### src/rtl/alu_seq_pkg.sv
// -----------------------------------------------------------------------------
// alu_seq_pkg
// Shared definitions for the ALU operation sequencer:
//   - FunSel[3:0] operation codes of the 32-bit ALU
//   - lower bound of the single-bit shift/rotate range
//   - condition-code encodings
//   - bit positions inside the ALU FlagsOut vector ({Z,C,N,O})
//   - sequencer state enum
// -----------------------------------------------------------------------------
package alu_seq_pkg;

  // ALU operation codes (FunSel[3:0]); FunSel[4] selects 32-bit vs 16-bit.
  localparam logic [3:0] OP_ADD  = 4'b0100;
  localparam logic [3:0] OP_ADDC = 4'b0101;
  localparam logic [3:0] OP_SUB  = 4'b0110;
  localparam logic [3:0] OP_AND  = 4'b0111;
  localparam logic [3:0] OP_OR   = 4'b1000;
  localparam logic [3:0] OP_XOR  = 4'b1001;
  localparam logic [3:0] OP_NAND = 4'b1010;
  localparam logic [3:0] OP_LSL  = 4'b1011;
  localparam logic [3:0] OP_LSR  = 4'b1100;
  localparam logic [3:0] OP_ASR  = 4'b1101;
  localparam logic [3:0] OP_CSL  = 4'b1110;
  localparam logic [3:0] OP_CSR  = 4'b1111;

  // Ops at or above this code are single-bit shifts/rotates that honour a
  // pass count; everything below runs exactly one pass.
  localparam logic [3:0] OP_SHIFT_LO = 4'b1011;

  // Condition codes.
  localparam logic [2:0] COND_AL = 3'd0;
  localparam logic [2:0] COND_EQ = 3'd1;
  localparam logic [2:0] COND_NE = 3'd2;
  localparam logic [2:0] COND_CS = 3'd3;
  localparam logic [2:0] COND_CC = 3'd4;
  localparam logic [2:0] COND_MI = 3'd5;
  localparam logic [2:0] COND_VS = 3'd6;
  localparam logic [2:0] COND_NV = 3'd7;

  // Bit positions inside FlagsOut.
  localparam int FLAG_Z = 3;
  localparam int FLAG_C = 2;
  localparam int FLAG_N = 1;
  localparam int FLAG_O = 0;

  typedef enum logic [1:0] {
    ST_IDLE = 2'd0,
    ST_EXEC = 2'd1,
    ST_RESP = 2'd2
  } state_e;

  function automatic logic is_shift_op(input logic [3:0] op);
    return op >= OP_SHIFT_LO;
  endfunction

endpackage

### src/rtl/alu_cond_eval.sv
// -----------------------------------------------------------------------------
// alu_cond_eval
// Combinational condition-code check against the ALU's registered flags.
// Ports:
//   cond_i  [2:0] condition code (AL, EQ, NE, CS, CC, MI, VS, NV)
//   flags_i [3:0] ALU flags {Z,C,N,O}
//   pass_o        1 when the condition holds and the op should issue
// -----------------------------------------------------------------------------
module alu_cond_eval
  import alu_seq_pkg::*;
(
  input  logic [2:0] cond_i,
  input  logic [3:0] flags_i,
  output logic       pass_o
);

  always_comb begin
    // NOTE: every always_comb output gets a default first so no path can
    // leave it unassigned and infer a latch.
    pass_o = 1'b0;
    case (cond_i)
      COND_AL: pass_o = 1'b1;
      COND_EQ: pass_o = flags_i[FLAG_Z];
      COND_NE: pass_o = ~flags_i[FLAG_Z];
      COND_CS: pass_o = flags_i[FLAG_C];
      COND_CC: pass_o = ~flags_i[FLAG_C];
      COND_MI: pass_o = flags_i[FLAG_N];
      COND_VS: pass_o = flags_i[FLAG_O];
      default: pass_o = 1'b0;  // NV never issues
    endcase
  end

endmodule

### src/rtl/alu_op_sequencer.sv
// -----------------------------------------------------------------------------
// alu_op_sequencer
// Control-side driver for the 32-bit ALU. Accepts one request over a
// valid/ready handshake, issues one or more ALU passes (shift-by-N is built
// from repeated single-bit shifts with the result fed back on the A operand),
// captures ALUOut into Result and presents a response.
//
// Configuration macro: ALU_SEQ_COND_EN
//   defined   - ReqCond is evaluated against FlagsIn at accept; a failing
//               condition skips straight to the response with RespSkipped=1.
//   undefined - every request executes, RespSkipped is always 0.
//
// Ports:
//   Clock, Reset            clock, synchronous active-high reset
//   ReqValid/ReqReady       request handshake (ReqReady high only in IDLE)
//   ReqOp, ReqWide          FunSel[3:0] and FunSel[4] of the request
//   ReqCount                shift/rotate passes minus one
//   ReqCond, ReqSetFlags    condition code, drive WF on issued passes
//   FunSel, WF, ASel        ALU controls (ASel=1 feeds Result back on A)
//   FlagsIn                 ALU FlagsOut {Z,C,N,O}
//   ALUIn                   ALU ALUOut
//   Result                  captured result register
//   RespValid/RespReady     response handshake
//   RespSkipped             condition failed, no pass issued
// -----------------------------------------------------------------------------
module alu_op_sequencer
  import alu_seq_pkg::*;
(
  input  logic        Clock,
  input  logic        Reset,
  input  logic        ReqValid,
  output logic        ReqReady,
  input  logic [3:0]  ReqOp,
  input  logic        ReqWide,
  input  logic [4:0]  ReqCount,
  input  logic [2:0]  ReqCond,
  input  logic        ReqSetFlags,
  output logic [4:0]  FunSel,
  output logic        WF,
  output logic        ASel,
  input  logic [3:0]  FlagsIn,
  input  logic [31:0] ALUIn,
  output logic [31:0] Result,
  output logic        RespValid,
  output logic        RespSkipped,
  input  logic        RespReady
);

  state_e      state_q;
  logic [4:0]  remain_q;      // passes still to run after the current one
  logic [4:0]  funsel_q;
  logic        wf_q;
  logic        asel_q;
  logic [31:0] result_q;
  logic        resp_valid_q;
  logic        resp_skipped_q;

  logic        cond_pass;
  logic [4:0]  pass_cnt;

`ifdef ALU_SEQ_COND_EN
  alu_cond_eval u_cond_eval (
    .cond_i  (ReqCond),
    .flags_i (FlagsIn),
    .pass_o  (cond_pass)
  );
`else
  assign cond_pass = 1'b1;
  logic unused_cond;
  assign unused_cond = ^{ReqCond, FlagsIn};
`endif

  // Non-shift ops ignore the count and run a single pass. A 5-bit remaining
  // counter holds 31 directly, so 32 passes never wrap.
  assign pass_cnt = is_shift_op(ReqOp) ? ReqCount : 5'd0;

  always_ff @(posedge Clock) begin
    if (Reset) begin
      state_q        <= ST_IDLE;
      remain_q       <= '0;
      funsel_q       <= '0;
      wf_q           <= 1'b0;
      asel_q         <= 1'b0;
      result_q       <= '0;
      resp_valid_q   <= 1'b0;
      resp_skipped_q <= 1'b0;
    end else begin
      // NOTE: state is written with non-blocking assignments so every
      // register samples pre-edge values, independent of statement order.
      case (state_q)
        ST_IDLE: begin
          if (ReqValid) begin
            if (cond_pass) begin
              // ALU controls are registered here so they are valid for the
              // whole first EXEC cycle.
              state_q  <= ST_EXEC;
              funsel_q <= {ReqWide, ReqOp};
              wf_q     <= ReqSetFlags;
              asel_q   <= 1'b0;
              remain_q <= pass_cnt;
            end else begin
              state_q        <= ST_RESP;
              resp_valid_q   <= 1'b1;
              resp_skipped_q <= 1'b1;
            end
          end
        end

        ST_EXEC: begin
          result_q <= ALUIn;
          if (remain_q == 5'd0) begin
            state_q        <= ST_RESP;
            funsel_q       <= '0;
            wf_q           <= 1'b0;
            asel_q         <= 1'b0;
            resp_valid_q   <= 1'b1;
            resp_skipped_q <= 1'b0;
          end else begin
            remain_q <= remain_q - 5'd1;
            asel_q   <= 1'b1;  // later passes operate on the previous result
          end
        end

        ST_RESP: begin
          if (RespReady) begin
            state_q        <= ST_IDLE;
            resp_valid_q   <= 1'b0;
            resp_skipped_q <= 1'b0;
          end
        end

        default: state_q <= ST_IDLE;
      endcase
    end
  end

  assign ReqReady    = (state_q == ST_IDLE);
  assign FunSel      = funsel_q;
  assign WF          = wf_q;
  assign ASel        = asel_q;
  assign Result      = result_q;
  assign RespValid   = resp_valid_q;
  assign RespSkipped = resp_skipped_q;

endmodule

### config.mk
export PLATFORM = asap7
export DESIGN_NAME = alu_op_sequencer
export DESIGN_NICKNAME = d
export VERILOG_FILES = /design/src/rtl/alu_seq_pkg.sv /design/src/rtl/alu_cond_eval.sv /design/src/rtl/alu_op_sequencer.sv
export SDC_FILE = /design/constraint.sdc
export NUM_CORES = 1
export LEC_CHECK = 0
export BUFFER_PORTS_ARGS = -buffer_cell BUFx2_ASAP7_75t_R
export CAP_MARGIN = 20
export CORE_UTILIZATION = 46
export CORNER = WC
export CTS_CLUSTER_DIAMETER = 8
export DETAILED_ROUTE_END_ITERATION = 8
export GPL_TIMING_DRIVEN = 1
export PLACE_DENSITY = 0.78
export SYNTH_ARGS = -nofsm -noshare
export SYNTH_HDL_FRONTEND = slang
export SYNTH_SLANG_ARGS = --single-unit
### constraint.sdc
# times in ps, capacitances in fF
create_clock -name Clock -period 350 [get_ports Clock]
set_input_delay 87.5 -clock Clock [delete_from_list [all_inputs] [get_ports Clock]]
set_output_delay 87.5 -clock Clock [all_outputs]
set_load 1 [all_outputs]
==> parameters.txt, run 1 <==
Parameter                              Value

CTS
  Count of H-tree levels built during CTS ... 2
  Total clock buffers created by CTS ... 5
  Worst-skew pair later-pin latency ... 81 ps
  CTS tree ... built
  Clock tree root buffer cell ... BUFx2
  Maximum clock path buffer count ... 2
  Clock sink count ... 47
  Clock transition at the registers of the reported paths ... 64 ps

Outcome
  Status ... finished, violations left
  Failing checks ... negative setup slack

Logic synthesis
  Mapped Nets ... 325
  Number of warnings reported in the yosys synthesis log ... 1
  Post-synthesis register bit count ... 47
  Sequential cell area fraction in the yosys report ... 40.7%
  Synth Instances ... 271
  Number of unique standard cell types used by synthesis ... 28
  Post-Synthesis Mean Instance Area ... 0.124 sq um
  Post-synth design cell area ... about 34 sq um

Detailed routing
  Vias per inst ... 6.25
  Post-Route WL ... 670 microns
  First-iteration detailed-routing DRC count ... 77
  Count of antenna-violating nets left after detailed routing ... 0
  Drt wl/cell ... 1.70 microns
  Iteration count of the initial detailed-routing pass ... 2
  Via count of the routed design ... ~2,500
  Post-route DRC violation count ... 0

Floorplanning
  Number of core rows ... 31
  Initial standard-cell utilization of the core ... 47.2%
  Die outline area ... 111 sq um
  Placeable core region ... 71.4 sq um
  DIE WIDTH ... 10.6 microns
  Count of boundary I/O pins ... 96
  Die height ... 10.6 microns

Placement
  Detailed placer's ending HPWL ... 483 microns
  Routability-driven placement congestion ratio ... a little over 0.5
  Inst Count DP ... 379
  IO Port Bufs ... 87

Worst setup path
  Kind of critical path ... reg2out
  Critical Path End Type ... output pin
  Kind of start point of the critical path ... flip-flop
  Data required time of the worst path ... 263 ps
  Worst-path fanout max ... 3
  Signal arrival time at the worst endpoint ... between 200 and 300 ps

Timing
  Final Max Tran Viols ... 0
  Number of endpoints failing setup at the final stage ... 6
  Clock skew ... around 8.1 ps
  Hold Fails Final Rpt ... 0
  Final Critical Period ... 378 ps
  Unrepaired setup endpoints after global routing ... yes
  Max-Slew Margin vs Limit ... between 70% and 80%
  Final worst path period share ... 108%
  Slew @ Worst Pin ... 84.4 ps
  Worst setup margin ... -28.4 ps
  Achievable frequency ... about 2600 MHz

GRT
  M4 usage in global routing ... ~3.8%
  Maximum number of pins on one net before global-route repair ... 34
  M2 usage ... ~16%
  Number of global-route vias before repair ... 2,395
  Wire length of the first global-routing pass ... 1070 microns
  Overall fraction of global-route tracks in use ... 7.34%
  M3 global-route usage ... 13.8%
  Most heavily used metal layer in global routing ... M2
  Congestion Overflow GR ... 0

Power
  PwrDens ... slightly above 10,000 mW/mm^2
  Worst ir drop on vdd ... 0.00265 V
  Sum of internal, switching and leakage power ... about 410 uW
  Leakage power ... 0.493 uW

Job
  Max-cap viol count ... 0

Finish
  Final Net Count ... just under 400
  Count of filler cells inserted in the layout ... 403
  Number of antenna repair diodes ... 0
  Layout-stage area growth over the synthesis result ... 19.6%
  Proportion of layout cells with a drive suffix above 1 ... 50.8%
  Non-Filler Instances ... 395

Worst hold path
  Worst hold path type ... in2reg
## cells in the final DEF, fill, tap and decap left out, types with 2 or more instances in the layout
cell and n:
NAND2x1 8, OAI21x1 4, DFFHQNx1 46, BUFx2 105, OA211x2 37, AOI21x1 8
AND3x1 4, AOI221x1 2, AO32x1 2, NAND2x2 2, XNOR2x2 2, BUFx4f 3
AO21x1 36, OA21x2 3, INVx1 44, AND2x4 2, BUFx6f 4, OR3x1 7
## through the flow
step           util, %  hold WS, ps  setup slack [ps]  area, sq um  TNS [ps]
2_1_floorplan        -         93.1              5.02         33.7         0
5_1_grt           56.4         24.9             -41.1         40.3      -179
3_3_place_gp      53.7         96.0              13.0         38.3         0
3_5_place_dp      53.7         97.2              11.7         38.3         0
4_1_cts           55.6         28.8             -33.5         39.7     -67.2
6_report          56.4         32.2             -28.4         40.3     -99.3
## cell usage after synthesis, drive strengths merged
| library cell | n | share of area (%) |
|---|---|---|
| TIELO | 1 | 0.13 |
| AND2 | 3 | 0.95 |
| DFFHQN | 47 | 41 |
| AOI221 | 2 | 1.2 |
| AO32 | 2 | 0.69 |
| OA21 | 3 | 0.91 |
| NAND2 | 10 | 2.8 |
| AOI211 | 1 | 0.52 |
| INV | 45 | 6.0 |
| AND4 | 1 | 0.35 |
| AND3 | 5 | 1.3 |
| AO21 | 36 | 9.3 |
| AND5 | 1 | 0.87 |
| OA211 | 37 | 13 |
| OAI21 | 4 | 1.4 |
| XOR2 | 1 | 0.48 |
| OAI22 | 1 | 0.43 |
| BUF | 54 | 14 |
| OR3 | 7 | 1.8 |
| AOI21 | 8 | 2.8 |
| XNOR2 | 2 | 0.95 |
## cells by family (layout without fill, tap and decap cells)
group	after synthesis	in the layout	share of synthesized area, %
AOI/OAI and AO/OA	94	94	30.1
xor gates and xnor gates	3	3	1.43
buffers and inverters	99	161	19.6
DFF	47	47	40.7
other	1	1	0.130
and+or+nand+nor	27	27	8.05
## worst paths after layout
kind         slack (ps)          end  cells past startpoint   startpoint
max reg2reg         -24  remain_q[4]                      6   state_q[1]
max                 -28     ReqReady                      3   state_q[1]
min reg2reg          96    FunSel[4]                      2    FunSel[4]
min                  32           WF                      3  ReqSetFlags
## layer usage
layer  routed length, microns  vias to the layer above
M7                          0                        -
M6                          0                        0
M5                         33                        0
M4                         79                       43
M3                        294                      156
M2                        263                     1277
M1                          -                      991
## power breakdown
group          switching, uW  total, uW  leakage, uW  internal (uW)
sequential              11.4        175        0.130            163
combinational           72.8        168        0.352           94.8
clock                   37.7       62.9       0.0108           25.2
total                    122        405        0.493            283
## final cells by class
cell class | count | area, sq um | area share [%]
clock buffer | 8 | 0.714 | 1.77
inverter | 45 | 2.01 | 4.99
multi-input combinational | 124 | 13.5 | 33.4
sequential | 47 | 13.7 | 34.1
tap | 62 | 1.81 | 4.49
tie | 1 | 0.0437 | 0.109
timing repair buffer | 108 | 8.53 | 21.2
## what timing repair did
| action | CTS | global route |
|---|---|---|
| cloned | 1 | 1 |
| pin swaps | 0 | 2 |
| endpoints found under the hold margin | 0 | 0 |
| hold buffers | 0 | 0 |
| setup endpoints to repair | 1 | 28 |
| setup buffers | 3 | 3 |
| resized for setup | 6 | 10 |
## state kept, by name, indices dropped and copies added, names as in the netlist
name,flops
remain_q,5
state_q,2
WF,1
RespValid,1
Result,32
FunSel,5
ASel,1
## critical path, cell delays in order (launching register included)
cell      delay (ps)
DFFHQNx2         119
BUFx12f           37
AND2x4            28
BUFx6f            25
Power figures use the tool's default switching activity.
==> inputs of run 2 (changes only) <==
ABC_AREA = 1   (was not set)
CORE_UTILIZATION = 45   (was 46)
==> run 2 against run 1 <==
The run still ends with negative setup slack unresolved. Maximum frequency increased by 4.1%. Critical path depth stayed put. Synthesized cell count is 8.5% lower. Die area is 4.7% lower. Hold slack worse by 5.9 ps. Clock skew up 1.5 ps. Global-route usage is 0.18 points lower. Cell count is 2.8% higher. Utilization is 4.3 points higher. Clock power up 23%. Via count is 5.5% lower. Critical path type unchanged.
==> parameters.txt, run 2 <==
Parameter                              Value

Outcome
  Status ... finished, violations left
  Failing checks ... negative setup slack

Logic synthesis
  Area share of the leading cell type in the synthesized netlist ... between 40 and 50%
  Synth Instances ... 248
  Biggest area consumer among synthesized cells ... DFFHQNx1
  Ys async rst share ... 0%
  Mapped Nets ... 302
  Post-synth design cell area ... about 31 sq um
  Post-Synthesis Mean Instance Area ... 0.125 sq um
  Sequential cell area fraction in the yosys report ... 44.1%
  Dominant cell by count in the synthesized netlist ... OA21x2
  Commonest cells in the synthesized netlist ... 67 x OA21x2, 51 x INVx1, 47 x DFFHQNx1
  Post-synthesis register bit count ... 47
  Number of warnings reported in the yosys synthesis log ... 1
  Number of unique standard cell types used by synthesis ... 22
  Cell types occupying the most area after synthesis ... DFFHQNx1 44%, OA21x2 22%, INVx1 7.2%, AOI21x1 6.0%, OAI21x1 5.3%
  Dominant synthesized flop cell ... DFFHQNx1

GRT
  Maximum number of pins on one net before global-route repair ... 25
  Congestion Overflow GR ... 0
  Wire length of the first global-routing pass ... 1020 microns
  Overall fraction of global-route tracks in use ... 7.15%
  Number of global-route vias before repair ... 2,363

Detailed routing
  Post-Route WL ... 609 microns
  First-iteration detailed-routing DRC count ... 29
  Count of antenna-violating nets left after detailed routing ... 0
  Drt wl/cell ... approximately 1.5 microns
  Vias per inst ... 5.74
  Iteration count of the initial detailed-routing pass ... 2
  Post-route DRC violation count ... 0
  Via count of the routed design ... ~2,300

CTS
  Clock tree root buffer cell ... BUFx2
  Maximum clock path buffer count ... 2
  CTS tree ... built
  Worst-skew pair later-pin latency ... roughly 84 ps
  Total clock buffers created by CTS ... 5
  Clock transition at the registers of the reported paths ... 70 ps
  Count of H-tree levels built during CTS ... 2
  Post-CTS Hold Buffers ... 0
  Clock sink count ... 47

Power
  Leakage power ... ~0.51 uW
  PwrDens ... 8900 mW/mm^2
  Worst ir drop on vdd ... approximately 0.0036 V

Placement
  Routability-driven placement congestion ratio ... ~0.52
  Detailed placer's ending HPWL ... between 400 and 500 microns
  Cell Area, Placed ... 38.9 sq um
  IO Port Bufs ... 87
  Post-place setup slack ... 7.55 ps
  Inst Count DP ... 392

Timing
  Max-Slew Margin vs Limit ... between 60% and 70%
  Final Critical Period ... 363 ps
  Clock skew ... 9.54 ps
  Slew @ Worst Pin ... about 120 ps
  Worst setup margin ... -13.5 ps
  Hold Fails Final Rpt ... 0
  Final worst path period share ... 104%
  Worst slack on hold paths ... between 20 and 30 ps
  Unrepaired setup endpoints after global routing ... yes
  Number of endpoints failing setup at the final stage ... 1
  Final Max Tran Viols ... 0
  Achievable frequency ... 2750 MHz

Floorplanning
  Die outline area ... roughly 110 sq um
  Count of boundary I/O pins ... 96
  Die height ... 10.3 microns
  Placeable core region ... ~67 sq um
  DIE WIDTH ... between 10 and 15 microns
  Number of core rows ... 30
  Initial standard-cell utilization of the core ... 46.4%

Finish
  Number of antenna repair diodes ... 0
  Final Net Count ... 399
  Post-route cell area ... 40.6 sq um
  Non-Filler Instances ... 406
  Final design utilization ... between 60 and 70%
  Max reg flops ... 32
  Most frequent cells in the layout ... 101 x BUFx2, 67 x OA21x2, 50 x INVx1, 47 x DFFHQNx1, 16 x AOI21x1
  Commonest non-fill, non-tap cell in the layout ... BUFx2
  Layout-stage area growth over the synthesis result ... 30.7%
  Proportion of layout cells with a drive suffix above 1 ... 55.8%

Worst hold path
  Worst hold path type ... in2reg

Worst setup path
  Data required time of the worst path ... ~260 ps
  Kind of start point of the critical path ... flip-flop
  Signal arrival time at the worst endpoint ... between 200 and 300 ps
  Kind of critical path ... reg2out
  Worst-path fanout max ... 2
  Critical Path End Type ... output pin

Job
  Max-cap viol count ... 0
## run 2: cell count changes in the layout (fill, tap and decap cells not counted), sizes merged, moves of 4 or more
cell	before	now
BUF	116	110
AOI21	8	16
OR3	7	0
OA21	3	67
OAI21	4	14
AO21	36	2
NAND2	10	14
OA211	37	0
INV	45	57
NOR2	0	5
## run 2: logic make-up (layout without fill, tap and decap cells)
kind of cell | after synthesis | in the layout | share of synthesized area, %
AND/OR/NAND/NOR | 30 | 30 | 8.92
flip-flops | 47 | 47 | 44.1
other | 1 | 1 | 0.141
buffers and inverters | 69 | 167 | 12.0
AO/OA/AOI/OAI | 100 | 100 | 34.3
XOR/XNOR | 1 | 1 | 0.516
## run 2: where the power goes
part | switching [uW] | leakage [uW] | internal [uW]
combinational | 61.4 | 0.364 | 62.1
clock | 41.1 | 0.0167 | 36.1
sequential | 6.57 | 0.128 | 154
total | 109 | 0.509 | 252
## run 2: what timing repair did
| item | 4_1_cts | 5_1_grt |
|---|---|---|
| setup buffers | 4 | 2 |
| gates resized for setup | 2 | 5 |
| setup endpoints to repair | 6 | 12 |
| pin swaps | 1 | 0 |
## run 2: stage by stage
step                setup TNS, ps  total power, uW
finish                      -13.5              362
global route                -26.3              374
CTS                         -16.0              361
detailed placement              0              285
global placement                0              283
floorplan                       0              252
## run 2: critical path: stages (launching register included)
cell and delay (ps):
DFFHQNx1 100, BUFx3 39, AND2x4 29, BUFx6f 24
## run 2: final timing paths
check                                start         end  slack (ps)  cells past startpoint
worst max-delay path            state_q[1]    ReqReady         -13                      3
worst min-delay path               ReqWide   FunSel[4]          26                      3
worst max register to register  state_q[0]  Result[21]          13                      5
worst min register to register          WF          WF          91                      3
## run 2: cell type report
| cell class | count | area, sq um |
|---|---|---|
| Fill cell | 398 | 26.3 |
| Sequential cell | 47 | 13.7 |
| Multi-Input combinational cell | 131 | 13.6 |
| Timing Repair Buffer | 104 | 7.99 |
| Inverter | 55 | 2.54 |
| Tap cell | 60 | 1.75 |
| Clock buffer | 6 | 0.802 |
| Clock inverter | 2 | 0.146 |
| Tie cell | 1 | 0.0437 |
## run 2: layer usage
layer	vias to the layer above	GRT usage, %	wire length (microns)
M1	973	-	-
M2	1184	15.7	266
M3	133	13.6	260
M4	42	3.22	52
M5	0	2.45	29
M6	0	0	0
M7	-	0	0
